### config.mk
export PLATFORM = ihp-sg13g2
export DESIGN_NAME = rw_window_reducer_flat
export DESIGN_NICKNAME = d
export VERILOG_FILES = /design/src/rtl/rw_window_reducer_pkg.sv /design/src/rtl/rw_window_reducer_if.sv /design/src/rtl/rw_window_reducer_lane.sv /design/src/rtl/rw_window_reducer.sv /design/src/flat_wrapper.sv
export SDC_FILE = /design/constraint.sdc
export NUM_CORES = 1
export LEC_CHECK = 0
export CAP_MARGIN = 5
export CORE_AREA = 20 20 83 86
export DETAILED_ROUTE_END_ITERATION = 16
export DIE_AREA = 0 0 103 106
export DONT_BUFFER_PORTS = 1
export GPL_TIMING_DRIVEN = 0
export PLACE_DENSITY = 0.76
export SLEW_MARGIN = 15
export SYNTH_ARGS = -nofsm -noshare
export SYNTH_HDL_FRONTEND = slang
export SYNTH_SLANG_ARGS = --single-unit
### constraint.sdc
create_clock -name clk -period 2.3 [get_ports clk]
set_clock_uncertainty 0.15 [all_clocks]
set_input_delay 0.115 -clock clk [delete_from_list [all_inputs] [get_ports clk]]
set_output_delay 0.115 -clock clk [all_outputs]
set_load 0.01 [all_outputs]
### src/rtl/rw_window_reducer_pkg.sv
// Shared types and the per-bit reduction operator for the window reducer.
package rw_window_reducer_pkg;

  typedef enum logic [1:0] {MODE_AND, MODE_OR, MODE_XOR, MODE_LAST} mode_t;
  typedef enum logic [1:0] {ST_ACCUM, ST_EMIT, ST_HALTED} state_t;

  // LAST keeps the newest bit, which turns the reducer into a decimator.
  function automatic logic lane_op(mode_t m, logic a, logic b);
    case (m)
      MODE_AND: return a & b;
      MODE_OR:  return a | b;
      MODE_XOR: return a ^ b;
      default:  return b;
    endcase
  endfunction

endpackage

### src/rtl/rw_window_reducer_if.sv
// Sample-in / frame-out stream bundle plus the halt/continue control pair.
interface rw_window_reducer_if
  import rw_window_reducer_pkg::*;
#(
  parameter int WIDTH    = 1,
  parameter int CHANNELS = 4,
  parameter int FRAME_W  = 8
);
  mode_t                        mode;
  logic                         halt;
  logic                         in_valid;
  logic                         in_ready;
  logic [CHANNELS*WIDTH-1:0]    in_data;
  logic                         out_valid;
  logic                         out_ready;
  logic [CHANNELS*WIDTH-1:0]    out_data;
  logic [FRAME_W-1:0]           out_frame;
  logic                         cont;

  modport master (
    output mode, halt, in_valid, in_data, out_ready,
    input  in_ready, out_valid, out_data, out_frame, cont
  );

  modport slave (
    input  mode, halt, in_valid, in_data, out_ready,
    output in_ready, out_valid, out_data, out_frame, cont
  );
endinterface

### src/rtl/rw_window_reducer_lane.sv
// One lane of the reducer: bitwise lane_op over a WIDTH-bit sample.
module rw_lane_reduce
  import rw_window_reducer_pkg::*;
#(
  parameter int WIDTH = 1
) (
  input  mode_t            mode,
  input  logic [WIDTH-1:0] a,
  input  logic [WIDTH-1:0] b,
  output logic [WIDTH-1:0] y
);

  for (genvar i = 0; i < WIDTH; i++) begin : gBit
    assign y[i] = lane_op(mode, a[i], b[i]);
  end

endmodule

### src/rtl/rw_window_reducer.sv
// Multi-lane window reducer: folds WINDOW samples per lane into one frame,
// with a sticky halt that stops the block at the next frame boundary.
module rw_window_reducer
  import rw_window_reducer_pkg::*;
#(
  parameter int WIDTH    = 1,
  parameter int CHANNELS = 4,
  parameter int WINDOW   = 4,
  parameter int FRAME_W  = 8
) (
  input  logic               clk,
  input  logic               rst,
  rw_window_reducer_if.slave bus
);

  localparam int CW = $clog2(WINDOW);
  localparam logic [CW-1:0] CNT_LAST = CW'(WINDOW - 1);

  state_t                            state;
  mode_t                             modeQ;
  logic [CW-1:0]                     cnt;
  logic [CHANNELS-1:0][WIDTH-1:0]    acc;
  logic [CHANNELS-1:0][WIDTH-1:0]    inLanes;
  logic [CHANNELS-1:0][WIDTH-1:0]    opRes;
  logic [CHANNELS-1:0][WIDTH-1:0]    outData;
  logic [FRAME_W-1:0]                outFrame;
  logic                              haltPend;
  logic                              haltNow;
  logic                              atStart;
  logic                              accept;

  assign inLanes = bus.in_data;
  assign haltNow = bus.halt | haltPend;
  assign atStart = (cnt == '0);

  // A halt seen at a frame boundary must not swallow the sample offered alongside it.
  assign bus.in_ready  = !rst && (state == ST_ACCUM) && !(haltNow && atStart);
  assign bus.out_valid = (state == ST_EMIT);
  assign bus.cont      = (state != ST_HALTED);
  assign bus.out_data  = outData;
  assign bus.out_frame = outFrame;
  assign accept        = bus.in_valid && bus.in_ready;

  for (genvar k = 0; k < CHANNELS; k++) begin : gLane
    rw_lane_reduce #(.WIDTH(WIDTH)) uLane (
      .mode (modeQ),
      .a    (acc[k]),
      .b    (inLanes[k]),
      .y    (opRes[k])
    );
  end

  always_ff @(posedge clk or posedge rst) begin
    if (rst) begin
      state    <= ST_ACCUM;
      modeQ    <= MODE_AND;
      cnt      <= '0;
      acc      <= '0;
      outData  <= '0;
      outFrame <= '0;
      haltPend <= 1'b0;
    end else begin
      if (state != ST_HALTED && bus.halt) haltPend <= 1'b1;
      case (state)
        ST_ACCUM: begin
          if (haltNow && atStart) begin
            state <= ST_HALTED;
          end else if (accept) begin
            if (atStart) begin
              // Mode is frozen for the whole window from its first sample.
              modeQ <= bus.mode;
              acc   <= inLanes;
              cnt   <= CW'(1);
            end else if (cnt == CNT_LAST) begin
              outData <= opRes;
              acc     <= '0;
              cnt     <= '0;
              state   <= ST_EMIT;
            end else begin
              acc <= opRes;
              cnt <= cnt + CW'(1);
            end
          end
        end
        ST_EMIT: begin
          if (bus.out_ready) begin
            outFrame <= outFrame + FRAME_W'(1);
            state    <= haltNow ? ST_HALTED : ST_ACCUM;
          end
        end
        default: state <= ST_HALTED;
      endcase
    end
  end

endmodule

### src/flat_wrapper.sv
// flat-port wrapper written by rule: the top's interface ports become plain ports
module rw_window_reducer_flat import rw_window_reducer_pkg::*;
#(
  parameter int WIDTH    = 1,
  parameter int CHANNELS = 4,
  parameter int WINDOW   = 4,
  parameter int FRAME_W  = 8
)
  (clk, rst, bus_mode, bus_halt, bus_in_valid, bus_in_data, bus_out_ready, bus_in_ready, bus_out_valid, bus_out_data, bus_out_frame, bus_cont);
  rw_window_reducer_if #(.WIDTH(WIDTH), .CHANNELS(CHANNELS), .FRAME_W(FRAME_W)) bus_i ();
  input  logic clk;
  input  logic rst;
  input wire logic [$bits(bus_i.mode)-1:0] bus_mode;
  input wire logic [$bits(bus_i.halt)-1:0] bus_halt;
  input wire logic [$bits(bus_i.in_valid)-1:0] bus_in_valid;
  input wire logic [$bits(bus_i.in_data)-1:0] bus_in_data;
  input wire logic [$bits(bus_i.out_ready)-1:0] bus_out_ready;
  output wire logic [$bits(bus_i.in_ready)-1:0] bus_in_ready;
  output wire logic [$bits(bus_i.out_valid)-1:0] bus_out_valid;
  output wire logic [$bits(bus_i.out_data)-1:0] bus_out_data;
  output wire logic [$bits(bus_i.out_frame)-1:0] bus_out_frame;
  output wire logic [$bits(bus_i.cont)-1:0] bus_cont;
  assign bus_i.mode = bus_mode;
  assign bus_i.halt = bus_halt;
  assign bus_i.in_valid = bus_in_valid;
  assign bus_i.in_data = bus_in_data;
  assign bus_i.out_ready = bus_out_ready;
  assign bus_in_ready = bus_i.in_ready;
  assign bus_out_valid = bus_i.out_valid;
  assign bus_out_data = bus_i.out_data;
  assign bus_out_frame = bus_i.out_frame;
  assign bus_cont = bus_i.cont;
  rw_window_reducer #(.WIDTH(WIDTH), .CHANNELS(CHANNELS), .WINDOW(WINDOW), .FRAME_W(FRAME_W)) u_core (.clk(clk), .rst(rst), .bus(bus_i));
endmodule
==> results of run 1 <==
[final cells by class]
type                            instances  area, um^2  area share
Sequential cell                        23        1130       0.452
Multi-Input combinational cell         92         991       0.397
Timing Repair Buffer                   17         205      0.0822
Buffer                                  5        76.2      0.0306
Clock buffer                            5        45.4      0.0182
Inverter                                8        43.5      0.0175
Clock inverter                          1        5.44     0.00218
[cells in the final DEF, fill, tap and decap left out, drive strengths merged]
cell type / Yosys / layout
a221oi: 6 / 6
nand3: 5 / 5
and2: 3 / 3
or2: 2 / 2
nor2: 12 / 12
nor3: 2 / 2
buf: 5 / 18
a22oi: 2 / 2
inv: 8 / 9
nand2b: 6 / 6
a21o: 1 / 1
nor2b: 1 / 1
nand2: 10 / 10
dlygate4sd3: 0 / 9
mux2: 8 / 8
and4: 2 / 2
o21ai: 14 / 14
a21oi: 7 / 7
xor2: 5 / 5
xnor2: 6 / 6
dfrbpq: 23 / 23
[through the flow]
| step | power (uW) | std cells |
|---|---|---|
| floorplan | 548 | 128 |
| global placement | 549 | 128 |
| detailed placement | 551 | 136 |
| global route | 692 | 151 |
| CTS | 677 | 151 |
| finish | 673 | 151 |
[how the worst max path moves through the flow]
stage / to / from / depth (start not counted)
after floorplan: u_core.bus.out_data[0]$_DFFE_PP0P_ / u_core.cnt[0]$_DFFE_PP0P_ / 8
after global placement: u_core.bus.out_data[0]$_DFFE_PP0P_ / u_core.cnt[1]$_DFFE_PP0P_ / 7
after detailed placement: u_core.bus.out_data[1]$_DFFE_PP0P_ / u_core.cnt[0]$_DFFE_PP0P_ / 10
after CTS: u_core.bus.out_data[0]$_DFFE_PP0P_ / u_core.cnt[0]$_DFFE_PP0P_ / 10
after global routing: u_core.bus.out_data[2]$_DFFE_PP0P_ / u_core.cnt[0]$_DFFE_PP0P_ / 10
final: u_core.bus.out_data[2]$_DFFE_PP0P_ / u_core.cnt[0]$_DFFE_PP0P_ / 10
[sequential cells by signal, indices dropped and copies added, names as in the netlist]
register,cells
u_core.bus.out_frame,8
u_core.acc,4
u_core.bus.out_data,4
u_core.cnt,2
u_core.modeQ,2
u_core.state,2
u_core.haltPend,1
[power groups by stage]
stage	logic, uW	clock network [uW]	registers [uW]
6_report	21.2	123	529
2_1_floorplan	8.25	0	539
4_1_cts	21.2	127	529
3_3_place_gp	9.80	0	539
3_5_place_dp	12.0	0	539
5_1_grt	23.5	141	528
[worst min-delay path, delay by kind of cell]
kind	cells	cell delay [ns]
muxes	1	0.11
and+or+nand+nor	2	0.10
[what timing repair did]
item                                   4_1_cts  5_1_grt
setup buffers                                0        0
hold buffers                                 9        0
setup endpoints to repair                    0        0
endpoints found under the hold margin       12        0
gates resized for setup                      0        0
[routing by layer]
metal | track usage | up-vias
Metal1 | - | 506
Metal3 | 0.0793 | 46
Metal4 | 0.00276 | 2
Metal5 | 0 | -
Metal2 | 0.144 | 434
[logic make-up (layout without fill, tap and decap cells)]
logic type,count (synthesis),count (layout)
buf+inv,13,36
simple gates,43,43
mux,8,8
compound gates,30,30
xor+xnor,11,11
flops,23,23
==> impl_metrics.py, run 1 <==
metrics = {
    "run_status": {
        "status": "finished clean",
    },
    "sta": {
        "fmax_ghz": 0.595,
        "timing_max_transition_violations_final": 0,
        "hold_viol": 0,
        "period_minus_slack_ns": 1.68,
        "hold-worst-slack_ns": 0.0188,
        "setup_slack_ns": 0.619,
        "slew_headroom": 0.887,
        "period_share": 0.731,
        "drv_fanout": 0,
        "setup-tns-final_ns": 0,
        "setup_viol": 0,
        "rsz0062_at_grt": "false",
        "tightest_slew_ns": 0.284,
    },
    "critical_path": {
        "cp_cell_sequence": "buf_8 -> buf_1 -> or2_2 -> buf_8 -> o21ai_1 -> nor3_2 -> buf_1 -> nand3_1 -> buf_4 -> mux2_1",
        "r2r-start": "u_core.cnt[0]$_DFFE_PP0P_",
        "rr_endpoint": "u_core.bus.out_data[2]$_DFFE_PP0P_",
        "required_ns": 2.22,
        "critical-path-slowest-cell": "dfrbpq_1",
        "crit_family": "buffers and inverters",
        "r2r_slack_ns": 0.62,
        "worst-path-buf-inv": 5,
        "critPathMaxStageDelay_ns": 0.19,
        "ff2ff_path_depth": 10,
        "crit_arrival_ns": 1.60,
        "cp-start-kind": "flip-flop",
        "path_max_fanout": 8,
        "endpoint_kind": "flip-flop",
        "crit_type": "reg -> reg",
    },
    "power_and_ir_drop": {
        "sw_frac_of_total": 0.131,
        "irDropWorstVdd_uv": 1570,
        "power_switching_uw": 88.0,
        "intPower_uw": 585,
        "p_leak_uw": 0.0927,
        "seqPwrFrac": 0.786,
        "combPwrFrac": 0.032,
        "power_density_nw_per_um2": 270,
        "clkPwrFrac": 0.182,
    },
    "cts": {
        "cts_tree": "built",
        "clkTransAtPathRegs_ns": 0.06,
        "htree_num_levels": 2,
        "cts_buffers": 5,
        "clock-sinks": 23,
        "max-clock-path-buffers": 2,
        "cts-root-buf": "buf_2",
        "clock_latency_ns": 0.20,
    },
    "hold_path": {
        "worstHoldPathCells": 3,
        "hold_end": "u_core.bus.out_data[1]$_DFFE_PP0P_",
        "min_from": "bus_in_data[1]",
        "hp-class": "in -> reg",
    },
    "drt": {
        "highest_layer": "Metal5",
        "drc": 0,
        "viasPerCell": 6.54,
        "wl_um": 3930,
        "drt-metal2-wl_um": 1950,
        "drt_iter0_drc": 49,
        "metal4_wirelength_um": 237,
        "routed-wl-metal3_um": 1720,
        "antenna_left": 0,
        "drt_pre_antenna_iters": 4,
        "vias": 988,
        "wl_per_cell_um": 26.0,
    },
    "synth": {
        "syn_inst": 128,
        "netlist.top_cell.by_area": "dfrbpq_1",
        "syn_area_um2": 2240,
        "ys_top_cells_by_count": "dfrbpq_1, o21ai_1, nor2_1, nand2_1, inv_1",
        "synthXorXnorAreaFrac": 0.0714,
        "mappedNetlistNets": 139,
        "ys_ff_latch": 23,
        "ys_seq_area_frac": 0.504,
        "synth_comb_area_leader": "simple AND/OR/NAND/NOR gates",
        "ys_top_cells_by_area": "dfrbpq_1, o21ai_1, mux2_1, a221oi_1, nor2_1",
        "yosysUniqueCellTypes": 25,
        "synthFlopType": "dfrbpq_1",
        "synth_mux_area_frac": 0.0665,
        "yosysWarnings": 1,
        "syn_avg_cell_area_um2": 17.5,
        "synth_compound_area_frac": 0.139,
        "synth-simple-area-share": 0.165,
        "netlist.area_leader.share": 0.504,
        "yosysMostFrequentCell": "dfrbpq_1",
    },
    "final_layout": {
        "syn2layout_area_growth_pct": 11.4,
        "num_antenna_cells": 0,
        "num-nets-final": 163,
        "design_area_um2": 2490,
        "postLayoutCoreUtil": 0.661,
        "fillers": 189,
        "drive_gt1_frac": 0.0795,
    },
    "placed_design": {
        "hpwl_um": 3020,
        "io_buffers": 0,
        "post_dp_cell_area_um2": 2300,
        "place_congestion": 0.509,
        "place_ws_ns": 0.586,
    },
    "die": {
        "tapCellCount": 0,
        "ios": 26,
        "initial_core_util": 0.593,
        "die_x_um": 103,
        "core.rowCount": 16,
        "die_y_um": 106,
        "dieArea_um2": 10900,
        "core_um2": 3770,
    },
    "global_routing": {
        "grt_max_degree": 9,
        "grt.total_usage": 0.0539,
        "grt_pass1_wl_um": 6310,
        "overflow": 0,
        "antenna_found_initial": 0,
        "grt_pass1_vias": 993,
    },
    "job": {
        "maxCapViolCount": 0,
    },
}
Note: power is estimated with default switching activity, not from simulation.
==> run 2: changes to the inputs <==
--- a/config.mk
+++ b/config.mk
@@ -6,9 +6,9 @@
 export NUM_CORES = 1
 export LEC_CHECK = 0
 export CAP_MARGIN = 5
-export CORE_AREA = 20 20 83 86
+export CORE_MARGIN = 20
+export CORE_UTILIZATION = 55
 export DETAILED_ROUTE_END_ITERATION = 16
-export DIE_AREA = 0 0 103 106
 export DONT_BUFFER_PORTS = 1
 export GPL_TIMING_DRIVEN = 0
 export PLACE_DENSITY = 0.76
==> constraint.sdc (replaced) <==
create_clock -name clk -period 1.4 [get_ports clk]
set_clock_uncertainty 0.15 [all_clocks]
set_input_delay 0.07 -clock clk [delete_from_list [all_inputs] [get_ports clk]]
set_output_delay 0.07 -clock clk [all_outputs]
set_load 0.01 [all_outputs]
==> run 2 against run 1 <==
- non-clock buffer count is 10 higher
- global-route usage is 0.72 points higher
- via count is 8.7% higher
- maximum frequency is 25% higher
- clock power is 74% higher
- critical path depth is 2 lower
- count of clock-buffer cells in the layout stayed put
- final cell count is 6.6% higher
- sequential cell count stayed put
- final area is 3.7% higher
- critical endpoint is now u_core.bus.out_data[0]$_DFFE_PP0P_
==> impl_metrics.py, run 2 (synthesis results as in run 1) <==
metrics = {
    "run_status": {
        "status": "finished clean",
    },
    "die": {
        "tapCellCount": 0,
        "core_um2": 3830,
        "dieArea_um2": 10800,
        "die_x_um": 104,
        "core.rowCount": 16,
        "ios": 26,
        "die_y_um": 104,
        "initial_core_util": 0.584,
    },
    "hold_path": {
        "hold_end": "u_core.bus.out_data[2]$_DFFE_PP0P_",
        "min_from": "bus_in_data[2]",
        "hp-class": "in -> reg",
        "worstHoldPathCells": 3,
    },
    "sta": {
        "setup_slack_ns": 0.0605,
        "period_minus_slack_ns": 1.34,
        "fmax_ghz": 0.747,
        "hold-worst-slack_ns": 0.00873,
        "rsz0062_at_grt": "true",
        "period_share": 0.957,
        "tightest_slew_ns": 0.230,
        "timing_max_transition_violations_final": 0,
        "slew_headroom": 0.908,
        "drv_fanout": 0,
        "setup-tns-final_ns": 0,
        "hold_viol": 0,
        "setup_viol": 0,
    },
    "final_layout": {
        "num-nets-final": 173,
        "syn2layout_area_growth_pct": 15.6,
        "num_antenna_cells": 0,
        "stdcell_count": 161,
        "fillers": 185,
        "design_area_um2": 2590,
        "drive_gt1_frac": 0.124,
        "largest_register_ff_count": 8,
        "final_common_cell": "dfrbpq_1",
        "final_cell_mix": "dfrbpq_1, buf_1, o21ai_1, nor2_1, nand2_1",
    },
    "power_and_ir_drop": {
        "p_leak_uw": 0.0939,
        "power_density_nw_per_um2": 434,
        "irDropWorstVdd_uv": 3070,
    },
    "critical_path": {
        "critical-path-slowest-cell": "dfrbpq_2",
        "path_max_fanout": 5,
        "crit_family": "simple AND/OR/NAND/NOR gates",
        "endpoint_kind": "flip-flop",
        "required_ns": 1.34,
        "r2r-start": "u_core.cnt[0]$_DFFE_PP0P_",
        "cp-start-kind": "flip-flop",
        "worst-path-buf-inv": 3,
        "critPathMaxStageDelay_ns": 0.21,
        "cp_cell_sequence": "buf_8 -> or2_2 -> o21ai_1 -> nor3_2 -> buf_8 -> nand3_1 -> buf_4 -> mux2_1",
        "path_common_cell": "buf_8",
        "crit_type": "reg -> reg",
        "ff2ff_path_depth": 8,
        "r2r_slack_ns": 0.06,
        "rr_endpoint": "u_core.bus.out_data[0]$_DFFE_PP0P_",
        "crit_arrival_ns": 1.28,
    },
    "drt": {
        "drt_pre_antenna_iters": 4,
        "drt_iter0_drc": 113,
        "drc": 0,
        "wl_um": 4410,
        "wl_per_cell_um": 27.4,
        "antenna_left": 0,
        "viasPerCell": 6.67,
        "vias": 1074,
    },
    "placed_design": {
        "io_buffers": 0,
        "place_ws_ns": -0.355,
        "hpwl_um": 3050,
        "dp_cells": 135,
        "place_congestion": 0.523,
        "post_dp_cell_area_um2": 2290,
    },
    "global_routing": {
        "grt_pass1_wl_um": 7010,
        "grt_pass1_vias": 1030,
        "grt.total_usage": 0.0611,
        "antenna_found_initial": 0,
        "grt_max_degree": 9,
        "overflow": 0,
    },
    "cts": {
        "cts_tree": "built",
        "cts_buffers": 5,
        "htree_num_levels": 2,
        "clock_latency_ns": 0.21,
        "max-clock-path-buffers": 2,
        "clkTransAtPathRegs_ns": 0.07,
        "clock-sinks": 23,
        "cts-root-buf": "buf_2",
    },
    "job": {
        "maxCapViolCount": 0,
    },
}
## run 2: cell count changes in the layout (fill, tap and decap cells not counted), sizes merged
cell  change
buf      +10
## run 2: layout make-up
| type | instances | area [um^2] | area share |
|---|---|---|---|
| sequential | 23 | 1130 | 0.437 |
| inverter | 8 | 43.5 | 0.0168 |
| multi-input combinational | 92 | 1000 | 0.387 |
| timing repair buffer | 29 | 330 | 0.128 |
| clock buffer | 5 | 45.4 | 0.0175 |
| clock inverter | 1 | 5.44 | 0.00211 |
| buffer | 3 | 29.0 | 0.0112 |
## run 2: report_power, final
| group | internal, uW | switching (uW) |
|---|---|---|
| Sequential | 869 | 0.926 |
| Combinational | 19.7 | 19.3 |
| Clock | 73.8 | 140 |
| Total | 962 | 160 |
## run 2: metal layers
| layer | track usage | up-vias | wire [um] |
|---|---|---|---|
| Metal5 | 0 | - | 0 |
| Metal4 | 0.00596 | 0 | 376 |
| Metal3 | 0.0875 | 59 | 1850 |
| Metal2 | 0.162 | 488 | 2190 |
| Metal1 | - | 527 | - |
## run 2: timing repair
item	4_1_cts	5_1_grt
setup buffers	10	3
gates resized for setup	7	6
setup endpoints to repair	14	12
hold endpoints to repair	19	0
pin swaps	4	3
hold buffers	9	0
## run 2: worst register-to-register path, stage delays in order, from the launching register on
cell and delay, ns:
dfrbpq_2 0.21, buf_8 0.07, or2_2 0.08, o21ai_1 0.09, nor3_2 0.18, buf_8 0.12
nand3_1 0.08, buf_4 0.11, mux2_1 0.13
## run 2: worst max path at each step
stage / from / endpoint / depth (start not counted)
after floorplan: u_core.cnt[0]$_DFFE_PP0P_ / u_core.bus.out_data[0]$_DFFE_PP0P_ / 8
after CTS: u_core.cnt[0]$_DFFE_PP0P_ / u_core.bus.out_data[0]$_DFFE_PP0P_ / 8
after detailed placement: u_core.cnt[0]$_DFFE_PP0P_ / u_core.bus.out_data[0]$_DFFE_PP0P_ / 10
after global routing: u_core.cnt[0]$_DFFE_PP0P_ / u_core.bus.out_data[0]$_DFFE_PP0P_ / 8
final: u_core.cnt[0]$_DFFE_PP0P_ / u_core.bus.out_data[0]$_DFFE_PP0P_ / 8
after global placement: u_core.cnt[1]$_DFFE_PP0P_ / u_core.bus.out_data[3]$_DFFE_PP0P_ / 7
## run 2: through the flow
stage               total power [uW]  utilization
finish                          1120        0.675
global route                    1150        0.675
CTS                             1120        0.665
detailed placement               905        0.597
global placement                 902        0.584
floorplan                        900            -
==> run 3: changes to the inputs <==
--- a/config.mk
+++ b/config.mk
@@ -6,12 +6,13 @@
 export NUM_CORES = 1
 export LEC_CHECK = 0
 export CAP_MARGIN = 5
-export CORE_MARGIN = 20
-export CORE_UTILIZATION = 55
+export CORE_AREA = 20 20 83 86
 export DETAILED_ROUTE_END_ITERATION = 16
+export DIE_AREA = 0 0 103 106
 export DONT_BUFFER_PORTS = 1
 export GPL_TIMING_DRIVEN = 0
 export PLACE_DENSITY = 0.76
+export SKIP_CTS_REPAIR_TIMING = 1
 export SLEW_MARGIN = 15
 export SYNTH_ARGS = -nofsm -noshare
 export SYNTH_HDL_FRONTEND = slang
==> constraint.sdc (replaced) <==
create_clock -name clk -period 1.6 [get_ports clk]
set_clock_uncertainty 0.15 [all_clocks]
set_input_delay 0.08 -clock clk [delete_from_list [all_inputs] [get_ports clk]]
set_output_delay 0.08 -clock clk [all_outputs]
set_load 0.01 [all_outputs]
==> run 3 against run 2 <==
- first-iteration DRC count is 58% lower
- routed wire length is 9.6% lower
- via count is 7.0% lower
- critical path type unchanged
- sequential power is 12% lower
- hold slack worse by 0.025 ns
- final cell count is 3.7% lower
- non-clock buffer count is 6 lower
- combinational power is 11% lower
- the run now ends with hold timing unresolved
- core utilization is 0.22 points higher
- register-to-register slack better by 0.02 ns
- largest power group unchanged
- global-route usage is 0.92 points lower
==> impl_metrics.py, run 3 (synthesis results as in run 1) <==
metrics = {
    "cts": {
        "cts-root-buf": "buf_2",
        "clock-sinks": 23,
        "clkTransAtPathRegs_ns": 0.06,
        "cts_tree": "built",
        "cts_buffers": 5,
        "clock_latency_ns": 0.20,
        "htree_num_levels": 2,
        "max-clock-path-buffers": 2,
    },
    "global_routing": {
        "grt.total_usage": 0.0519,
        "overflow": 0,
        "grt_pass1_vias": 945,
        "grt_max_degree": 9,
        "antenna_found_initial": 0,
        "grt_pass1_wl_um": 6060,
    },
    "die": {
        "initial_core_util": 0.593,
        "tapCellCount": 0,
        "dieArea_um2": 10900,
        "ios": 26,
        "core_um2": 3770,
        "die_y_um": 106,
        "die_x_um": 103,
        "core.rowCount": 16,
    },
    "final_layout": {
        "drive_gt1_frac": 0.0903,
        "fillers": 182,
        "final_common_cell": "dfrbpq_1",
        "design_area_um2": 2550,
        "syn2layout_area_growth_pct": 14.2,
        "num_antenna_cells": 0,
        "largest_register_ff_count": 8,
        "num-nets-final": 167,
        "final_cell_mix": "dfrbpq_1, o21ai_1, nor2_1, buf_1",
    },
    "placed_design": {
        "place_ws_ns": -0.114,
        "io_buffers": 0,
        "hpwl_um": 3020,
        "post_dp_cell_area_um2": 2300,
        "place_congestion": 0.509,
    },
    "drt": {
        "wl_per_cell_um": 25.7,
        "viasPerCell": 6.45,
        "drt_pre_antenna_iters": 4,
        "drt_iter0_drc": 47,
        "drc": 0,
        "vias": 999,
        "wl_um": 3990,
        "antenna_left": 0,
    },
    "critical_path": {
        "path_max_fanout": 8,
        "endpoint_kind": "flip-flop",
        "required_ns": 1.52,
        "crit_type": "reg -> reg",
        "ff2ff_path_depth": 10,
        "crit_arrival_ns": 1.44,
        "cp-start-kind": "flip-flop",
    },
    "sta": {
        "setup-tns-final_ns": 0,
        "setup_slack_ns": 0.0790,
        "slew_headroom": 0.886,
        "hold-worst-slack_ns": -0.0167,
        "fmax_ghz": 0.657,
        "period_minus_slack_ns": 1.52,
        "tightest_slew_ns": 0.285,
        "rsz0062_at_grt": "false",
        "setup_viol": 0,
        "hold_viol": 2,
        "drv_fanout": 0,
        "timing_max_transition_violations_final": 0,
        "period_share": 0.951,
    },
    "run_status": {
        "violations": "hold timing",
        "status": "finished with violations",
    },
    "job": {
        "maxCapViolCount": 0,
    },
    "hold_path": {
        "hp-class": "in -> reg",
        "worstHoldPathCells": 3,
    },
    "power_and_ir_drop": {
        "irDropWorstVdd_uv": 2230,
        "p_leak_uw": 0.0911,
        "power_density_nw_per_um2": 380,
    },
}
-- run 3: power breakdown --
| group | switching (uW) | total [uW] | internal, uW |
|---|---|---|---|
| combinational | 15.7 | 34.7 | 19.0 |
| sequential | 0.526 | 761 | 761 |
| clock | 112 | 176 | 64.4 |
-- run 3: final timing paths --
check / from / to / slack [ns]
setup / recovery: u_core.cnt[0]$_DFFE_PP0P_ / u_core.bus.out_data[2]$_DFFE_PP0P_ / 0.08
hold / removal: bus_in_data[1] / u_core.bus.out_data[1]$_DFFE_PP0P_ / -0.02
setup reg to reg: u_core.cnt[0]$_DFFE_PP0P_ / u_core.bus.out_data[2]$_DFFE_PP0P_ / 0.08
hold reg to reg: u_core.haltPend$_DFFE_PP0P_ / u_core.haltPend$_DFFE_PP0P_ / 0.16
max in group asynchronous: rst / u_core.bus.out_frame[7]$_DFFE_PP0P_ / 0.38
min in group asynchronous: rst / u_core.state[0]$_DFFE_PP0P_ / 0.42
-- run 3: stage by stage --
| step | util | hold slack (ns) | cells | power [uW] |
|---|---|---|---|---|
| final | 0.677 | -0.0167 | 155 | 972 |
| after CTS | 0.622 | -0.193 | 142 | 960 |
| after floorplan | - | 0.0113 | 128 | 787 |
| after detailed placement | 0.608 | 0.0181 | 136 | 793 |
| after global placement | 0.593 | 0.0146 | 128 | 790 |
| after global routing | 0.677 | -0.00129 | 155 | 999 |
-- run 3: cell type report --
cell class | instances | area, um^2 | share of cell area
sequential | 23 | 1130 | 0.441
clock inverter | 1 | 5.44 | 0.00213
clock buffer | 5 | 45.4 | 0.0178
multi-input combinational | 92 | 991 | 0.388
timing repair buffer | 21 | 267 | 0.104
inverter | 8 | 43.5 | 0.0170
buffer | 5 | 76.2 | 0.0298
-- run 3: routing by layer --
layer | wire, um | vias up | global-route usage
Metal3 | 1790 | 34 | 0.0787
Metal2 | 2050 | 451 | 0.138
Metal4 | 141 | 0 | 0
Metal5 | 0 | - | 0
Metal1 | - | 514 | -
-- run 3: worst max-delay path, stage by stage, from the launching register on --
cell	delay [ns]
dfrbpq_1	0.19
buf_8	0.08
buf_4	0.09
or2_2	0.14
buf_8	0.08
o21ai_1	0.17
nor3_2	0.10
buf_8	0.10
nand3_1	0.05
buf_4	0.11
mux2_1	0.15
